[src/rtl/spi_pkg.sv]
// Shared types for the SPI slave: FSM state encoding and default word width.
// Pure definitions; no logic, no latency.
package spi_pkg;
  localparam int N_DEFAULT = 8;

  typedef enum logic [1:0] {
    IDLE  = 2'd0,
    LOAD  = 2'd1,
    SHIFT = 2'd2
  } state_t;
endpackage

[src/rtl/spi_slave_if.sv]
// SPI pins plus the tx holding-register handshake and rx word outputs.
// slave modport is the block's view; master modport is the driving side.
interface spi_slave_if
  import spi_pkg::*;
#(
  parameter int N = N_DEFAULT
);
  logic         sclk_i;
  logic         cs_n_i;
  logic         mosi_i;
  logic         miso_o;
  logic         miso_oe_o;
  logic [N-1:0] tx_data_i;
  logic         tx_valid_i;
  logic         tx_ready_o;
  logic [N-1:0] rx_data_o;
  logic         rx_valid_o;
  logic         tx_underrun_o;
  logic         frame_abort_o;

  modport slave (
    input  sclk_i, cs_n_i, mosi_i, tx_data_i, tx_valid_i,
    output miso_o, miso_oe_o, tx_ready_o, rx_data_o, rx_valid_o,
           tx_underrun_o, frame_abort_o
  );

  modport master (
    output sclk_i, cs_n_i, mosi_i, tx_data_i, tx_valid_i,
    input  miso_o, miso_oe_o, tx_ready_o, rx_data_o, rx_valid_o,
           tx_underrun_o, frame_abort_o
  );
endinterface

[src/rtl/spi_slave_bit_counter.sv]
// Bit position within the current word: counts 0..N-1 on enable, wraps on the last bit.
// Clear has priority over enable; registered output, flag is combinational from count.
module spi_slave_bit_counter
  import spi_pkg::*;
#(
  parameter int N = N_DEFAULT
) (
  input  logic                 clk_c,
  input  logic                 reset_r,
  input  logic                 clear,
  input  logic                 en,
  output logic [$clog2(N)-1:0] count,
  output logic                 last
);
  localparam int             CW       = $clog2(N);
  localparam logic [CW-1:0]  LAST_VAL = CW'(N - 1);

  assign last = (count == LAST_VAL);

  always_ff @(posedge clk_c) begin
    if (reset_r || clear) begin
      count <= '0;
    end else if (en) begin
      count <= last ? '0 : count + CW'(1);
    end
  end
endmodule

[src/rtl/spi_slave.sv]
// Mode-0 SPI slave with one-entry tx holding register; SPI inputs see 3 clk_c cycles of sync/edge latency.
// tx_ready drops while the holding register is full or being reloaded; rx has no backpressure.
module spi_slave
  import spi_pkg::*;
#(
  parameter int N = N_DEFAULT
) (
  input logic       clk_c,
  input logic       reset_r,
  spi_slave_if.slave bus
);
  localparam int CW = $clog2(N);

  logic [1:0]    sclk_sync, cs_sync, mosi_sync;
  logic          sclk_d, cs_d;
  logic          sclk_rise, sclk_fall, cs_rise, cs_fall, mosi_bit;

  state_t        state_q, state_d;
  logic          reload, shift_rise, shift_fall, abort;

  logic [N-1:0]  hold_q;
  logic          hold_full_q;
  logic          tx_ready;
  logic [N-1:0]  tx_sr;
  logic [N-2:0]  rx_sr;
  logic [N-1:0]  rx_next;
  logic [N-1:0]  rx_data_q;
  logic          rx_valid_q, underrun_q, abort_q;

  logic [CW-1:0] count;
  logic          last;

  // Synchronizers reset to the idle bus levels so reset itself never looks like an edge.
  always_ff @(posedge clk_c) begin
    if (reset_r) begin
      sclk_sync <= 2'b00;
      cs_sync   <= 2'b11;
      mosi_sync <= 2'b00;
      sclk_d    <= 1'b0;
      cs_d      <= 1'b1;
    end else begin
      sclk_sync <= {sclk_sync[0], bus.sclk_i};
      cs_sync   <= {cs_sync[0], bus.cs_n_i};
      mosi_sync <= {mosi_sync[0], bus.mosi_i};
      sclk_d    <= sclk_sync[1];
      cs_d      <= cs_sync[1];
    end
  end

  assign sclk_rise = sclk_sync[1] & ~sclk_d;
  assign sclk_fall = ~sclk_sync[1] & sclk_d;
  assign cs_rise   = cs_sync[1] & ~cs_d;
  assign cs_fall   = ~cs_sync[1] & cs_d;
  assign mosi_bit  = mosi_sync[1];

  always_ff @(posedge clk_c) begin
    if (reset_r) state_q <= IDLE;
    else         state_q <= state_d;
  end

  // Deselect wins over any sclk activity seen in the same cycle.
  always_comb begin
    state_d    = state_q;
    reload     = 1'b0;
    shift_rise = 1'b0;
    shift_fall = 1'b0;
    abort      = 1'b0;
    if (cs_rise) begin
      state_d = IDLE;
      abort   = (state_q == SHIFT) && (count != '0);
    end else begin
      case (state_q)
        IDLE:  if (cs_fall) state_d = LOAD;
        LOAD: begin
          state_d = SHIFT;
          reload  = 1'b1;
        end
        SHIFT: begin
          shift_rise = sclk_rise;
          // A fall with the counter back at 0 follows the last bit of a word.
          if (sclk_fall) begin
            if (count == '0) reload     = 1'b1;
            else             shift_fall = 1'b1;
          end
        end
        default: state_d = IDLE;
      endcase
    end
  end

  spi_slave_bit_counter #(.N(N)) u_bit_counter (
    .clk_c   (clk_c),
    .reset_r (reset_r),
    .clear   (cs_rise),
    .en      (shift_rise),
    .count   (count),
    .last    (last)
  );

  assign tx_ready = ~hold_full_q & ~reload;

  always_ff @(posedge clk_c) begin
    if (reset_r) begin
      hold_q      <= '0;
      hold_full_q <= 1'b0;
    end else if (reload && hold_full_q) begin
      hold_full_q <= 1'b0;
    end else if (bus.tx_valid_i && tx_ready) begin
      hold_q      <= bus.tx_data_i;
      hold_full_q <= 1'b1;
    end
  end

  always_ff @(posedge clk_c) begin
    if (reset_r || cs_rise) begin
      tx_sr <= '0;
    end else if (reload) begin
      tx_sr <= hold_full_q ? hold_q : '0;
    end else if (shift_fall) begin
      tx_sr <= {tx_sr[N-2:0], 1'b0};
    end
  end

  assign rx_next = {rx_sr, mosi_bit};

  always_ff @(posedge clk_c) begin
    if (reset_r || cs_rise) rx_sr <= '0;
    else if (shift_rise)    rx_sr <= rx_next[N-2:0];
  end

  always_ff @(posedge clk_c) begin
    if (reset_r) begin
      rx_data_q  <= '0;
      rx_valid_q <= 1'b0;
      underrun_q <= 1'b0;
      abort_q    <= 1'b0;
    end else begin
      if (shift_rise && last) rx_data_q <= rx_next;
      rx_valid_q <= shift_rise & last;
      underrun_q <= reload & ~hold_full_q;
      abort_q    <= abort;
    end
  end

  assign bus.miso_oe_o     = (state_q != IDLE);
  assign bus.miso_o        = (state_q != IDLE) & tx_sr[N-1];
  assign bus.tx_ready_o    = tx_ready;
  assign bus.rx_data_o     = rx_data_q;
  assign bus.rx_valid_o    = rx_valid_q;
  assign bus.tx_underrun_o = underrun_q;
  assign bus.frame_abort_o = abort_q;
endmodule

[src/flat_wrapper.sv]
// flat-port wrapper written by rule: the top's interface ports become plain ports
module spi_slave_flat import spi_pkg::*;
#(
  parameter int N = N_DEFAULT
)
  (clk_c, reset_r, bus_sclk_i, bus_cs_n_i, bus_mosi_i, bus_tx_data_i, bus_tx_valid_i, bus_miso_o, bus_miso_oe_o, bus_tx_ready_o, bus_rx_data_o, bus_rx_valid_o, bus_tx_underrun_o, bus_frame_abort_o);
  spi_slave_if #(.N(N)) bus_i ();
  input logic clk_c;
  input logic reset_r;
  input wire logic [$bits(bus_i.sclk_i)-1:0] bus_sclk_i;
  input wire logic [$bits(bus_i.cs_n_i)-1:0] bus_cs_n_i;
  input wire logic [$bits(bus_i.mosi_i)-1:0] bus_mosi_i;
  input wire logic [$bits(bus_i.tx_data_i)-1:0] bus_tx_data_i;
  input wire logic [$bits(bus_i.tx_valid_i)-1:0] bus_tx_valid_i;
  output wire logic [$bits(bus_i.miso_o)-1:0] bus_miso_o;
  output wire logic [$bits(bus_i.miso_oe_o)-1:0] bus_miso_oe_o;
  output wire logic [$bits(bus_i.tx_ready_o)-1:0] bus_tx_ready_o;
  output wire logic [$bits(bus_i.rx_data_o)-1:0] bus_rx_data_o;
  output wire logic [$bits(bus_i.rx_valid_o)-1:0] bus_rx_valid_o;
  output wire logic [$bits(bus_i.tx_underrun_o)-1:0] bus_tx_underrun_o;
  output wire logic [$bits(bus_i.frame_abort_o)-1:0] bus_frame_abort_o;
  assign bus_i.sclk_i = bus_sclk_i;
  assign bus_i.cs_n_i = bus_cs_n_i;
  assign bus_i.mosi_i = bus_mosi_i;
  assign bus_i.tx_data_i = bus_tx_data_i;
  assign bus_i.tx_valid_i = bus_tx_valid_i;
  assign bus_miso_o = bus_i.miso_o;
  assign bus_miso_oe_o = bus_i.miso_oe_o;
  assign bus_tx_ready_o = bus_i.tx_ready_o;
  assign bus_rx_data_o = bus_i.rx_data_o;
  assign bus_rx_valid_o = bus_i.rx_valid_o;
  assign bus_tx_underrun_o = bus_i.tx_underrun_o;
  assign bus_frame_abort_o = bus_i.frame_abort_o;
  spi_slave #(.N(N)) u_core (.clk_c(clk_c), .reset_r(reset_r), .bus(bus_i));
endmodule
[config.mk]
export PLATFORM = asap7
export DESIGN_NAME = spi_slave_flat
export DESIGN_NICKNAME = d
export VERILOG_FILES = /design/src/rtl/spi_pkg.sv /design/src/rtl/spi_slave_if.sv /design/src/rtl/spi_slave_bit_counter.sv /design/src/rtl/spi_slave.sv /design/src/flat_wrapper.sv
export SDC_FILE = /design/constraint.sdc
export NUM_CORES = 1
export LEC_CHECK = 0
export BUFFER_PORTS_ARGS = -buffer_cell BUFx2_ASAP7_75t_R
export CORE_MARGIN = 1.2
export CORE_UTILIZATION = 55
export CORNER = BC
export CTS_CLUSTER_SIZE = 8
export DETAILED_ROUTE_END_ITERATION = 6
export GPL_TIMING_DRIVEN = 0
export MAX_ROUTING_LAYER = M5
export PLACE_DENSITY = 0.78
export SLEW_MARGIN = 0
export SYNTH_ARGS = -nofsm -noshare
export SYNTH_HDL_FRONTEND = slang
export SYNTH_SLANG_ARGS = --single-unit
[constraint.sdc]
# times in ps, capacitances in fF
create_clock -name clk_c -period 240 [get_ports clk_c]
set_input_delay 48 -clock clk_c [delete_from_list [all_inputs] [get_ports clk_c]]
set_output_delay 48 -clock clk_c [all_outputs]
set_load 2 [all_outputs]
# [Word level (Yosys, flattened, before mapping)]
# Cells that the tools add are included.
[totals] ff_bits=48 input_bits=14 out_inout_bits=14 elab_cells=68
[classes] addsub=1 n_eq_ne=4 mux=16 bitwise_logic=17 n_reduce_logical=15
[op_table] cell="8-bit two-way mux" count=3
[op_table] cell="1-bit two-way mux" count=9
[op_table] cell="1-bit NOT" count=9
[op_table] cell="1-bit bitwise AND" count=8
[op_table] cell="2-bit one-hot mux with 3 select lines" count=1
[op_table] cell="2-bit OR reduction" count=3
[op_table] cell="1-bit logical AND" count=4
[op_table] cell="2-bit AND reduction" count=2
[op_table] cell="2-bit nonzero test" count=2
[op_table] cell="3-bit by 1-bit adder with 3-bit output, second input constant" count=1
[op_table] cell="3-bit == test, second input constant" count=1
[op_table] cell="3-bit zero test" count=1
[op_table] cell="3-bit two-way mux" count=1
[op_table] cell="3-bit nonzero test" count=1
[op_table] cell="2-bit by 1-bit == test with 1-bit output, second input constant" count=1
[op_table] cell="2-bit == test, second input constant" count=1
[op_table] cell="2-bit zero test" count=1
[op_table] cell="2-bit two-way mux" count=1
[op_table] cell="2-bit by 1-bit inequality test with 1-bit output, second input constant" count=1
[op_table] cell="1-bit one-hot mux with 2 select lines" count=1
[op_table] cell="1-bit logical OR" count=1

# [Depth between registers and ports, before layout]
# Gate-level depths: netlist of run 1.
[depth] depth_word=9 mapped_depth=8 depth_no_buf=5

# [By module]
# Synthesis of run 1 repeated with hierarchy kept, for this count alone.
[unflattened] cells_unflattened=235 hier_area_um2=34.467
[by_module_without_submodules] module="spi_slave" instances=1 cells_per_inst=216 area_each_um2=32.032 seq_area_each_um2=13.122
[by_module_without_submodules] module="spi_slave_bit_counter" instances=1 cells_per_inst=19 area_each_um2=2.435 seq_area_each_um2=0.875

# [Worst setup path after synthesis of run 1]
# No wires, ideal clock.
[synth_timing] kind="register -> register" start="register u_core.u_bit_counter.count[0]" end="register u_core.hold_q[5]" setup_ps=10.1 arrival_time_ps=192.6 t_required_ps=229.9 setup_slack_ps=37.3 path_stages_with_launch=7 path_buffers=1 synth_period_minus_slack_ps=202.7 path_cell_list="DFFHQNx1 NAND3x2 OR5x2 AOI22x1 BUFx6f NAND2x1 OA211x2"
[synth_between] elab_chain_cells=9 elab_cells_between_ends=11 cone_classes="mux (4); bitwise (3); reduce/logical (4)"
[synth_lines] item="start: declaration" line="spi_slave_bit_counter.sv:12" source="output logic [$clog2(N)-1:0] count,"
[synth_lines] item="start signal: assignment" line="spi_slave_bit_counter.sv:24" source="count <= last ? '0 : count + CW'(1);"
[synth_lines] item="3-bit zero test *" line="spi_slave.sv:82" source="if (count == '0) reload = 1'b1;"
[synth_lines] item="1-bit two-way mux *" line="spi_slave.sv:82"
[synth_lines] item="1-bit two-way mux *" line="spi_slave.sv:81" source="if (sclk_fall) begin"
[synth_lines] item="1-bit one-hot mux with 2 select lines *" line="spi_slave.sv:72" source="case (state_q)"
[synth_lines] item="1-bit two-way mux *" line="spi_slave.sv:68" source="if (cs_rise) begin"
[synth_lines] item="1-bit NOT" line="spi_slave.sv:100" source="assign tx_ready = ~hold_full_q & ~reload;"
[synth_lines] item="1-bit bitwise AND" line="spi_slave.sv:100"
[synth_lines] item="1-bit logical AND" line="spi_slave.sv:108" source="end else if (bus.tx_valid_i && tx_ready) begin"
[synth_lines] item="2-bit AND reduction (no source line) *"
[synth_lines] item="end signal: assignment" line="spi_slave.sv:109" source="hold_q <= bus.tx_data_i;"
[synth_lines] item="end: declaration" line="spi_slave.sv:21" source="logic [N-1:0] hold_q;"
# Mark *: on every way between the ends. The rest lies on a longest branch, timed or not.
# A chain may end at the register's enable or synchronous reset.

# [Worst setup path in the final report of run 1]
[layout_timing] start="register u_core.state_q[0]" end="output bus_tx_ready_o"
[layout_between] elab_chain_cells=5 elab_cells_between_ends=6 cone_classes="eq/ne (2); mux (2); bitwise (2)"
[layout_lines] item="start: declaration" line="spi_slave.sv:18" source="state_t state_q, state_d;"
[layout_lines] item="start signal: assignment" line="spi_slave.sv:58" source="else state_q <= state_d;"
[layout_lines] item="2-bit == test / 2-bit by 1-bit == test with 1-bit output (equally long branches)" line="spi_slave.sv:72"
[layout_lines] item="1-bit one-hot mux with 2 select lines *" line="spi_slave.sv:72"
[layout_lines] item="1-bit two-way mux *" line="spi_slave.sv:68"
[layout_lines] item="1-bit NOT *" line="spi_slave.sv:100"
[layout_lines] item="1-bit bitwise AND *" line="spi_slave.sv:100"
[layout_lines] item="end: declaration" line="flat_wrapper.sv:17" source="output wire logic [$bits(bus_i.tx_ready_o)-1:0] bus_tx_ready_o;"
# Marked as above.

==> results of run 1 <==
-- sequential cells by signal, indices dropped and copies added (netlist names) --
signal,flops
u_core.state_q,2
u_core.cs_sync,2
u_core.hold_full_q,1
u_core.tx_sr,8
u_core.mosi_sync,2
u_core.cs_d,1
u_core.bus.tx_underrun_o,1
u_core.u_bit_counter.count,3
u_core.hold_q,8
u_core.sclk_sync,2
u_core.bus.rx_data_o,8
u_core.bus.rx_valid_o,1
u_core.sclk_d,1
u_core.bus.frame_abort_o,1
u_core.rx_sr,7
-- metal layers --
layer / global-route usage (%) / routed length [um] / vias to the layer above
M4: 2.15 / 31 / 17
M6: - / 0 / 0
M7: - / 0 / -
M1: - / - / 740
M3: 12.0 / 208 / 90
M5: 2.18 / 16 / 0
M2: 15.7 / 201 / 953
-- Yosys cell counts, types with 2 or more instances --
cell and instances:
OA211x2 20, BUFx6f 4, AND3x1 3, INVx1 27, OA222x2 7, DFFHQNx1 48
BUFx3 2, AO21x1 2, BUFx2 5, OA21x2 11, NAND2x1 26, NOR2x1 13
AND2x2 9, OR2x2 2
-- layout make-up --
type | count | area (sq um) | area share [%]
plain buffers | 11 | 1.12 | 3.42
clock buffers | 8 | 0.627 | 1.91
inverters | 28 | 1.28 | 3.91
multi-input cells | 108 | 11.7 | 35.6
flip-flops and latches | 48 | 14.0 | 42.8
well taps | 50 | 1.46 | 4.44
repair buffers | 34 | 2.61 | 7.96
-- worst reg2reg max path: stages (launching register included) --
cell and delay, ps:
DFFHQNx1 43, BUFx6f 16, INVx5 6, BUFx3 12, OR4x2 33, OR5x1 46
BUFx6f 23, NAND2x1 10, OA211x2 20
-- cell families after synthesis --
group	synth area share, %
compound gates	20.4
xor+xnor	0.571
buf+inv	8.57
flops	49.9
simple gates	20.6
-- worst paths after layout --
check / from / endpoint / slack (ps) / cells after the start
worst max-delay path: u_core.state_q[0] / bus_tx_ready_o / -0.5 / 6
worst min-delay path: bus_mosi_i / u_core.mosi_sync[0] / 17 / 2
worst max register to register: u_core.state_q[0] / u_core.bus.rx_data_o[6] / 23 / 8
worst min register to register: u_core.cs_sync[0] / u_core.cs_sync[1] / 30 / 1
-- timing repair --
action | CTS | global route
setup buffers | 4 | 4
resized for setup | 4 | 0
endpoints found under the setup margin | 1 | 1
pin swaps | 3 | 2
-- metrics by stage --
stage | setup slack (ps) | std cells | TNS (ps) | util [%] | hold WS [ps]
6_report | -0.504 | 287 | -0.504 | 68.7 | 17.0
5_1_grt | -7.36 | 287 | -7.36 | 68.7 | 14.0
4_1_cts | -5.06 | 283 | -5.06 | 68.0 | 16.3
3_5_place_dp | 26.5 | 271 | 0 | 65.8 | 30.6
3_3_place_gp | 27.8 | 271 | 0 | 65.8 | 30.5
2_1_floorplan | 37.3 | 195 | 0 | - | 30.4
-- power groups by stage --
| stage | logic [W] | registers, W | clock network, W |
|---|---|---|---|
| after floorplan | 0.0000352 | 0.000326 | 0 |
| after global placement | 0.0000432 | 0.000327 | 0 |
| after detailed placement | 0.0000439 | 0.000327 | 0 |
| after CTS | 0.0000446 | 0.000315 | 0.000140 |
| after global routing | 0.0000477 | 0.000315 | 0.000149 |
| final | 0.0000453 | 0.000315 | 0.000138 |
==> flow_summary_export.csv, run 1 <==
group,metric,value,unit
place,port_buffers,26,
yosys,synth_area_per_cell,0.144,sq um
setup_path,worstPathArrival,193,ps
route,drt_iter0_drc,28,
pwr,p_seq_share,63.2,%
pwr,powerDensity,15200,nW/um^2
setup_path,cp-end-kind,"primary output",
yosys,syn_area,28.1,sq um
timing,drv_slew,0,
pwr,intPower,0.000382,W
route,ant_nets,0,
job,maxCapViolations,0,
grt,grt_pass1_vias,1731,
finish,area_growth,16.9,%
yosys,synth-main-ff-cell,"DFFHQNx1",
finish,mostFrequentLayoutCells,"45 x DFFHQNx1, 37 x BUFx2, 27 x INVx1, 26 x NAND2x1, 20 x OA211x2",
setup_path,worstSetupPathType,"reg -> out",
setup_path,slowest_delay,43,ps
clocking,cts_buffers,5,
clocking,cts_max_path_buffers,2,
yosys,yosysTopAreaCell,"DFFHQNx1",
yosys,syn_nets,209,
setup_path,cp_max_fo,4,
clocking,clock_tree.root_cell,"BUFx2",
clocking,htree_levels,2,
grt,grt-ovfl-total,0,
pwr,p_comb_share,9.1,%
pwr,clkPwrFrac,27.7,%
pwr,power_switching,0.000116,W
setup_path,crit_buf_inv,3,
place,dpl-instance-area,31.4,sq um
setup_path,crit_required,192,ps
yosys,yosys_warnings,1,
grt,grt_use_total,8.53,%
yosys,synth.top_cells.by_area,"DFFHQNx1 50%, OA211x2 8.3%, NAND2x1 8.1%",
die,initial_core_util,58.8,%
clocking,ctsHoldBuffers,0,
finish,diodes,0,
timing,fin_crit_sh,100,%
place,dp_hpwl,333,um
timing,hold_violations,0,
outcome,outcome,"complete, but fails checks",
route,wl,457,um
yosys,async_flop_share,0,%
die,rows,25,
yosys,synth-seq-area-share,49.9,%
place,place.gp.congestion,0.552,
die,die_w,9.54,um
finish,drive_above_1_share,47.7,%
grt,grt_pass1_wl,768,um
route,vias,1800,
pwr,p_total,0.000498,W
timing,post-route-min-period,241,ps
die,die_height,9.54,um
timing,fin_ws,-0.504,ps
timing,tightestPinTransition,62.9,ps
timing,relSlewSlack,80.3,%
worst_hold_path,hp-class,"in -> reg",
route,firstDrtPassIters,4,
clocking,clkLatencyLatePin,40,ps
clocking,cts.sinks,48,
die,die_area,91.1,sq um
timing,rsz0062_at_grt,"yes",
pwr,ir_drop,3400,uV
timing,setup_viol,1,
yosys,yosysTopAreaCellShare,49.9,%
finish,fin_area,32.8,sq um
yosys,synth_cell_type_count,30,
setup_path,path_delay_family,"simple AND/OR/NAND/NOR gates",
finish,final_common_cell,"DFFHQNx1",
timing,final.setup_skew,3.65,ps
route,drc,0,
setup_path,slowest_stage,"DFFHQNx1",
yosys,syn_inst,195,
finish,final_nets,250,
pwr,p_leak,21.3,nW
pwr,p_sw_share,23.4,%
yosys,ys_ff_latch,48,
timing,fmax,4.16,GHz
route,detail_route.wl_per_cell,1.59,um
clocking,cts_tree,"done",
route,via_per_inst,6.27,
clocking,clkTransAtPathRegs,29,ps
die,ios,28,
finish,fillCellCount,247,
setup_path,crit_path_cell_trace,"BUFx6f -> INVx5 -> OR5x2 -> AO21x1 -> AND2x2 -> BUFx3",
die,core_area,47.7,sq um
setup_path,worst_setup_path_start_kind,"flop",
grt,grt_max_degree,14,
outcome,violations,"negative setup slack",
No activity file was read; power rests on OpenSTA's default activity.
==> run 2: changes to the inputs <==
==> constraint.sdc (replaced) <==
# times in ps, capacitances in fF
create_clock -name clk_c -period 240 [get_ports clk_c]
set_input_delay 24 -clock clk_c [delete_from_list [all_inputs] [get_ports clk_c]]
set_output_delay 24 -clock clk_c [all_outputs]
set_load 2 [all_outputs]
==> run 2 against run 1 <==
  * The flow now finishes without violations
  * Core utilization up 0.46 points
  * Global-route usage is 0.13 points lower
  * Register-to-register slack better by 8 ps
  * Sequential share of layout area decreased by 0.33 points
  * Count of clock-buffer cells in the layout unchanged
  * Routed wire length fell by 1.1%
==> flow_summary_export.csv, run 2 (synthesized netlist as in run 1, its figures left out) <==
group,metric,value,unit
outcome,outcome,"finished, final reports clean",
finish,multi_input_area,11.7,sq um
clocking,clkLatencyLatePin,40,ps
timing,setup_viol,0,
pwr,powerDensity,15200,nW/um^2
route,dr_wl_m3,211,um
finish,final_cells,292,
route,detail_route.wl_per_cell,1.55,um
place,port_buffers,26,
clocking,cts_setup_buffers,0,
route,vias,1829,
worst_hold_path,hold_depth,3,
setup_path,crit_required,216,ps
clocking,clkTransAtPathRegs,30,ps
die,die_w,9.54,um
setup_path,r2r-start,"u_core.u_bit_counter.count[0]",
clocking,cts_max_path_buffers,2,
finish,fillCellCount,254,
pwr,p_leak,20.7,nW
route,drt_iter0_drc,44,
clocking,htree_levels,2,
worst_hold_path,worstHoldStart,"bus_sclk_i",
clocking,cts.sinks,48,
timing,hold_violations,0,
pwr,p_total,0.000503,W
grt,grt_pass1_vias,1715,
worst_hold_path,hp-class,"in -> reg",
timing,relSlewSlack,80.5,%
setup_path,crit_path_cell_trace,"NAND3x2 -> OR5x2 -> AO21x1 -> AND2x2 -> BUFx2",
setup_path,worst_setup_path_start_kind,"flop",
grt,grt_max_degree,14,
setup_path,slowest_delay,57,ps
setup_path,slowest_stage,"DFFHQNx2",
grt,grt-ovfl-total,0,
setup_path,r2r_slack,31,ps
clocking,clock_tree.root_cell,"BUFx2",
place,dp_cells,271,
timing,rsz0062_at_grt,"no",
setup_path,cp_max_fo,5,
finish,seqCellArea,14.0,sq um
route,m4_length,40,um
route,drc,0,
timing,final.setup_skew,3.60,ps
die,die_area,91.1,sq um
finish,diodes,0,
setup_path,r2r_end,"u_core.hold_q[6]",
setup_path,cp-end-kind,"primary output",
route,wl_m2,186,um
route,wl,452,um
clocking,cts_buffers,5,
place,place.gp.congestion,0.552,
finish,area_growth,17.7,%
grt,grt_use_total,8.40,%
timing,drv_slew,0,
finish,fin_util,69.2,%
route,ant_nets,0,
job,maxCapViolations,0,
worst_hold_path,hold-path-endpoint,"u_core.sclk_sync[0]",
finish,drive_above_1_share,48.3,%
die,core_area,47.7,sq um
timing,setup_tns,0,ps
timing,tightestPinTransition,62.2,ps
die,rows,25,
route,via_per_inst,6.26,
grt,grt_pass1_wl,759,um
finish,mostFrequentLayoutCells,"51 x BUFx2, 46 x DFFHQNx1, 27 x INVx1, 26 x NAND2x1, 20 x OA211x2",
die,ios,28,
die,initial_core_util,58.8,%
timing,hold_ws,4.63,ps
timing,fmax,4.29,GHz
route,firstDrtPassIters,4,
finish,final_nets,255,
setup_path,worstSetupPathType,"reg -> out",
clocking,cts_tree,"done",
die,die_height,9.54,um
timing,post-route-min-period,233,ps
setup_path,worstPathArrival,209,ps
finish,final_common_cell,"BUFx2",
timing,fin_crit_sh,97.2,%
pwr,ir_drop,3250,uV
place,dp_hpwl,333,um
setup_path,reg2reg_depth,6,
[run 2: report_power, final]
group,switching [W],internal (W)
clock,0.0000900,0.0000489
sequential,0.00000603,0.000309
combinational,0.0000223,0.0000264
[run 2: per-layer routing]
layer	vias up	share of wire [%]	track usage, %
M7	-	0	-
M2	956	41	15.1
M4	16	8.8	2.42
M3	107	47	11.9
M6	0	0	-
M1	750	-	-
M5	0	3.1	2.18
[run 2: stage by stage]
step	setup slack, ps	instance area [sq um]
6_report	6.70	33.0
3_3_place_gp	27.8	31.4
4_1_cts	3.35	32.3
3_5_place_dp	26.5	31.4
2_1_floorplan	37.3	28.1
5_1_grt	1.97	33.0
[run 2: repair_timing]
| action | CTS | global route |
|---|---|---|
| hold endpoints to repair | 7 | 9 |
| hold buffers | 4 | 9 |
| gates resized for setup | 0 | 2 |
| setup endpoints to repair | 0 | 1 |
[run 2: cell type report]
class	count	share of cell area, %
plain buffers	11	3.40
clock buffers	8	1.90
inverters	28	3.89
multi-input cells	108	35.3
flip-flops and latches	48	42.5
well taps	50	4.42
repair buffers	39	8.61
[run 2: critical path: cells and delay by family, from the launching register on]
kind	cells	cell delay, ps
AO/OA/AOI/OAI	1	21
AND/OR/NAND/NOR	3	74
buffers and inverters	1	15
flip-flops	1	57
[run 2: worst max path at each step]
| stage | from | end |
|---|---|---|
| CTS | u_core.u_bit_counter.count[0] | bus_tx_ready_o |
| global route | u_core.u_bit_counter.count[0] | bus_tx_ready_o |
| detailed placement | u_core.u_bit_counter.count[0] | u_core.hold_q[6] |
| floorplan | u_core.u_bit_counter.count[0] | u_core.hold_q[5] |
| finish | u_core.u_bit_counter.count[0] | bus_tx_ready_o |
| global placement | u_core.u_bit_counter.count[0] | u_core.hold_q[5] |
==> run 3: changes to the inputs <==
--- a/config.mk
+++ b/config.mk
@@ -13,8 +13,10 @@
 export DETAILED_ROUTE_END_ITERATION = 6
 export GPL_TIMING_DRIVEN = 0
 export MAX_ROUTING_LAYER = M5
-export PLACE_DENSITY = 0.78
+export PLACE_DENSITY = 0.77
 export SLEW_MARGIN = 0
 export SYNTH_ARGS = -nofsm -noshare
 export SYNTH_HDL_FRONTEND = slang
+export SYNTH_HIERARCHICAL = 1
+export SYNTH_MINIMUM_KEEP_SIZE = 0
 export SYNTH_SLANG_ARGS = --single-unit
==> run 3 against run 2 <==
  * Critical path depth up 2
  * Largest power group unchanged
  * Die area up 17%
  * Clock power about the same
  * Largest cell class is now multi-input gates
  * Register-to-register slack better by 17 ps
  * Final cell count up 18%
  * Design area up 22%
  * Sequential cell count unchanged
  * Critical path type unchanged
==> flow_summary_export.csv, run 3 <==
group,metric,value,unit
setup_path,slowest_stage,"DFFHQNx1",
worst_hold_path,hp-class,"in -> reg",
die,ios,28,
yosys,yosysTopAreaCellShare,40.6,%
clocking,cts_buffers,5,
yosys,synth_area_per_cell,0.147,sq um
timing,rsz0062_at_grt,"no",
grt,grt-ovfl-total,0,
die,initial_core_util,58.2,%
pwr,intPower,0.000369,W
route,ant_nets,0,
setup_path,slowest_delay,49,ps
clocking,htree_levels,2,
pwr,p_leak,23.7,nW
setup_path,worstPathArrival,206,ps
finish,drive_above_1_share,38.8,%
timing,fin_crit_sh,95.9,%
timing,setup_tns,0,ps
yosys,yosys_warnings,34,
clocking,cts_max_path_buffers,2,
route,wl_m2,246,um
setup_path,worst_setup_path_start_kind,"flop",
worst_hold_path,worstHoldStart,"reset_r",
setup_path,crit_buf_inv,3,
finish,diodes,0,
die,die_area,106,sq um
yosys,synth_cell_type_count,35,
yosys,ys_ff_latch,48,
setup_path,worstSetupPathType,"reg -> out",
yosys,async_flop_share,0,%
yosys,synthTopCellsByCount,"48 x DFFHQNx1, 30 x INVx1, 18 x NOR2x1, 16 x AND3x1, 15 x AOI211x1",
route,firstDrtPassIters,3,
yosys,synth-seq-area-share,40.6,%
finish,area_growth,16.8,%
yosys,syn_nets,249,
clocking,clkTransAtPathRegs,33,ps
timing,tightestPinTransition,45.5,ps
pwr,ir_drop,2870,uV
die,rows,28,
route,m4_length,35,um
outcome,outcome,"finished, final reports clean",
grt,grt_use_total,8.15,%
yosys,synth-main-ff-cell,"DFFHQNx1",
route,wl,541,um
clocking,cts.sinks,48,
timing,hold_violations,0,
setup_path,cp-end-kind,"primary output",
finish,fin_util,68.0,%
timing,setup_viol,0,
die,core_area,59.2,sq um
route,detail_route.wl_per_cell,1.57,um
pwr,powerDensity,12700,nW/um^2
grt,gr-max-usage-layer,"M2",
finish,final_nets,302,
route,via_per_inst,6.36,
yosys,syn_inst,235,
yosys,yosysTopAreaCell,"DFFHQNx1",
grt,grt_max_degree,16,
yosys,synth.top_cells.by_area,"DFFHQNx1 41%, AOI211x1 7.6%, AOI221x1 4.7%",
grt,m4_usage,1.75,%
route,drt_iter0_drc,46,
place,dp_hpwl,391,um
yosys,syn_area,34.5,sq um
job,maxCapViolations,0,
grt,grtUsagem2,14.6,%
pwr,p_comb_share,10.5,%
route,vias,2193,
place,dp_cells,318,
pwr,clkPwrFrac,27.4,%
pwr,p_seq_share,62.1,%
finish,mostFrequentLayoutCells,"54 x BUFx2, 46 x DFFHQNx1, 30 x INVx1, 18 x NOR2x1, 16 x AND3x1",
route,dr_wl_m3,246,um
setup_path,crit_path_cell_trace,"INVx3 -> NOR3x1 -> AND5x2 -> OAI21x1 -> BUFx4f -> AND2x2 -> BUFx2",
setup_path,cp_max_fo,10,
place,dpl-instance-area,38.1,sq um
yosys,synth_most_common_cell,"DFFHQNx1",
finish,final_common_cell,"BUFx2",
setup_path,r2r-start,"u_core/state_q[1]",
setup_path,setup.worst_path.start,"u_core/u_bit_counter/count[1]",
pwr,p_sw_share,27.5,%
place,place.gp.congestion,0.585,
timing,fmax,4.35,GHz
die,die_w,10.3,um
grt,grt_pass1_vias,2054,
finish,final_cells,345,
clocking,clock_tree.root_cell,"BUFx2",
pwr,power_switching,0.000140,W
die,die_height,10.3,um
timing,final.setup_skew,4.26,ps
route,drc,0,
grt,grt_pass1_wl,901,um
finish,fin_area,40.3,sq um
grt,use_m3,12.0,%
place,port_buffers,27,
clocking,clkLatencyLatePin,42,ps
setup_path,path_delay_family,"simple AND/OR/NAND/NOR gates",
setup_path,crit_required,216,ps
timing,post-route-min-period,230,ps
timing,relSlewSlack,85.8,%
timing,drv_slew,0,
clocking,cts_tree,"done",
[run 3: cell types whose count changed in the layout (fill, tap and decap cells not counted), sizes merged, moves of 6 or more]
| cell | before | now |
|---|---|---|
| NAND2 | 26 | 7 |
| AOI211 | 1 | 15 |
| AND3 | 3 | 16 |
| OA211 | 20 | 9 |
| AND4 | 1 | 11 |
| BUF | 58 | 68 |
| OA21 | 11 | 1 |
| AO21 | 2 | 11 |
| INV | 28 | 37 |
| AOI221 | 0 | 8 |
| OA222 | 7 | 0 |
| OA31 | 0 | 7 |
| OAI22 | 0 | 7 |
| NOR2 | 13 | 19 |
[run 3: layout make-up]
cell class,count,area (sq um)
fill,310,18.9
multi-input combinational,136,17.2
sequential,48,14.0
timing repair buffer,46,3.46
buffer,17,1.78
tap,56,1.63
inverter,34,1.60
clock buffer,5,0.365
clock inverter,3,0.219
[run 3: kinds of logic (layout without fill, tap and decap cells)]
group	after synthesis	in the layout	share of synthesized area (%)
buffers and inverters	51	105	9.56
DFF	48	48	40.6
AOI/OAI and AO/OA	63	63	27.7
and+or+nand+nor	72	72	21.7
xor gates and xnor gates	1	1	0.465
[run 3: repair_timing]
item,in CTS,in global routing
hold buffers,10,2
hold endpoints to repair,10,2
gates cloned,0,0
setup buffers,3,4
pin swaps,1,0
endpoints found under the setup margin,1,1
gates resized for setup,3,2
[run 3: metal layers]
metal	vias up	part of all wire, %
M1	936	-
M2	1166	45
M3	78	45
M4	13	6.5
M5	0	2.2
M6	0	0
M7	-	0
[run 3: worst paths after layout]
path	cells past startpoint	slack [ps]	end
worst max register to register	8	48	u_core/u_bit_counter/count[2]
worst max-delay path	7	10	bus_tx_ready_o
worst min-delay path	2	3	u_core/cs_sync[0]
worst min register to register	1	32	u_core/cs_sync[1]
[run 3: per-stage QoR]
stage / total power (W) / setup slack, ps / hold slack [ps]
after floorplan: 0.000365 / 54.7 / 26.2
after global placement: 0.000376 / 37.4 / 30.6
after detailed placement: 0.000376 / 37.0 / 31.0
after CTS: 0.000510 / 0.264 / 1.11
after global routing: 0.000523 / 2.27 / 1.41
final: 0.000509 / 9.93 / 2.53
[run 3: power groups by stage]
stage	Sequential (W)	Combinational, W	Clock, W
after floorplan	0.000327	0.0000374	0
after global placement	0.000328	0.0000480	0
after detailed placement	0.000328	0.0000483	0
after CTS	0.000317	0.0000521	0.000141
after global routing	0.000317	0.0000564	0.000149
final	0.000316	0.0000537	0.000139
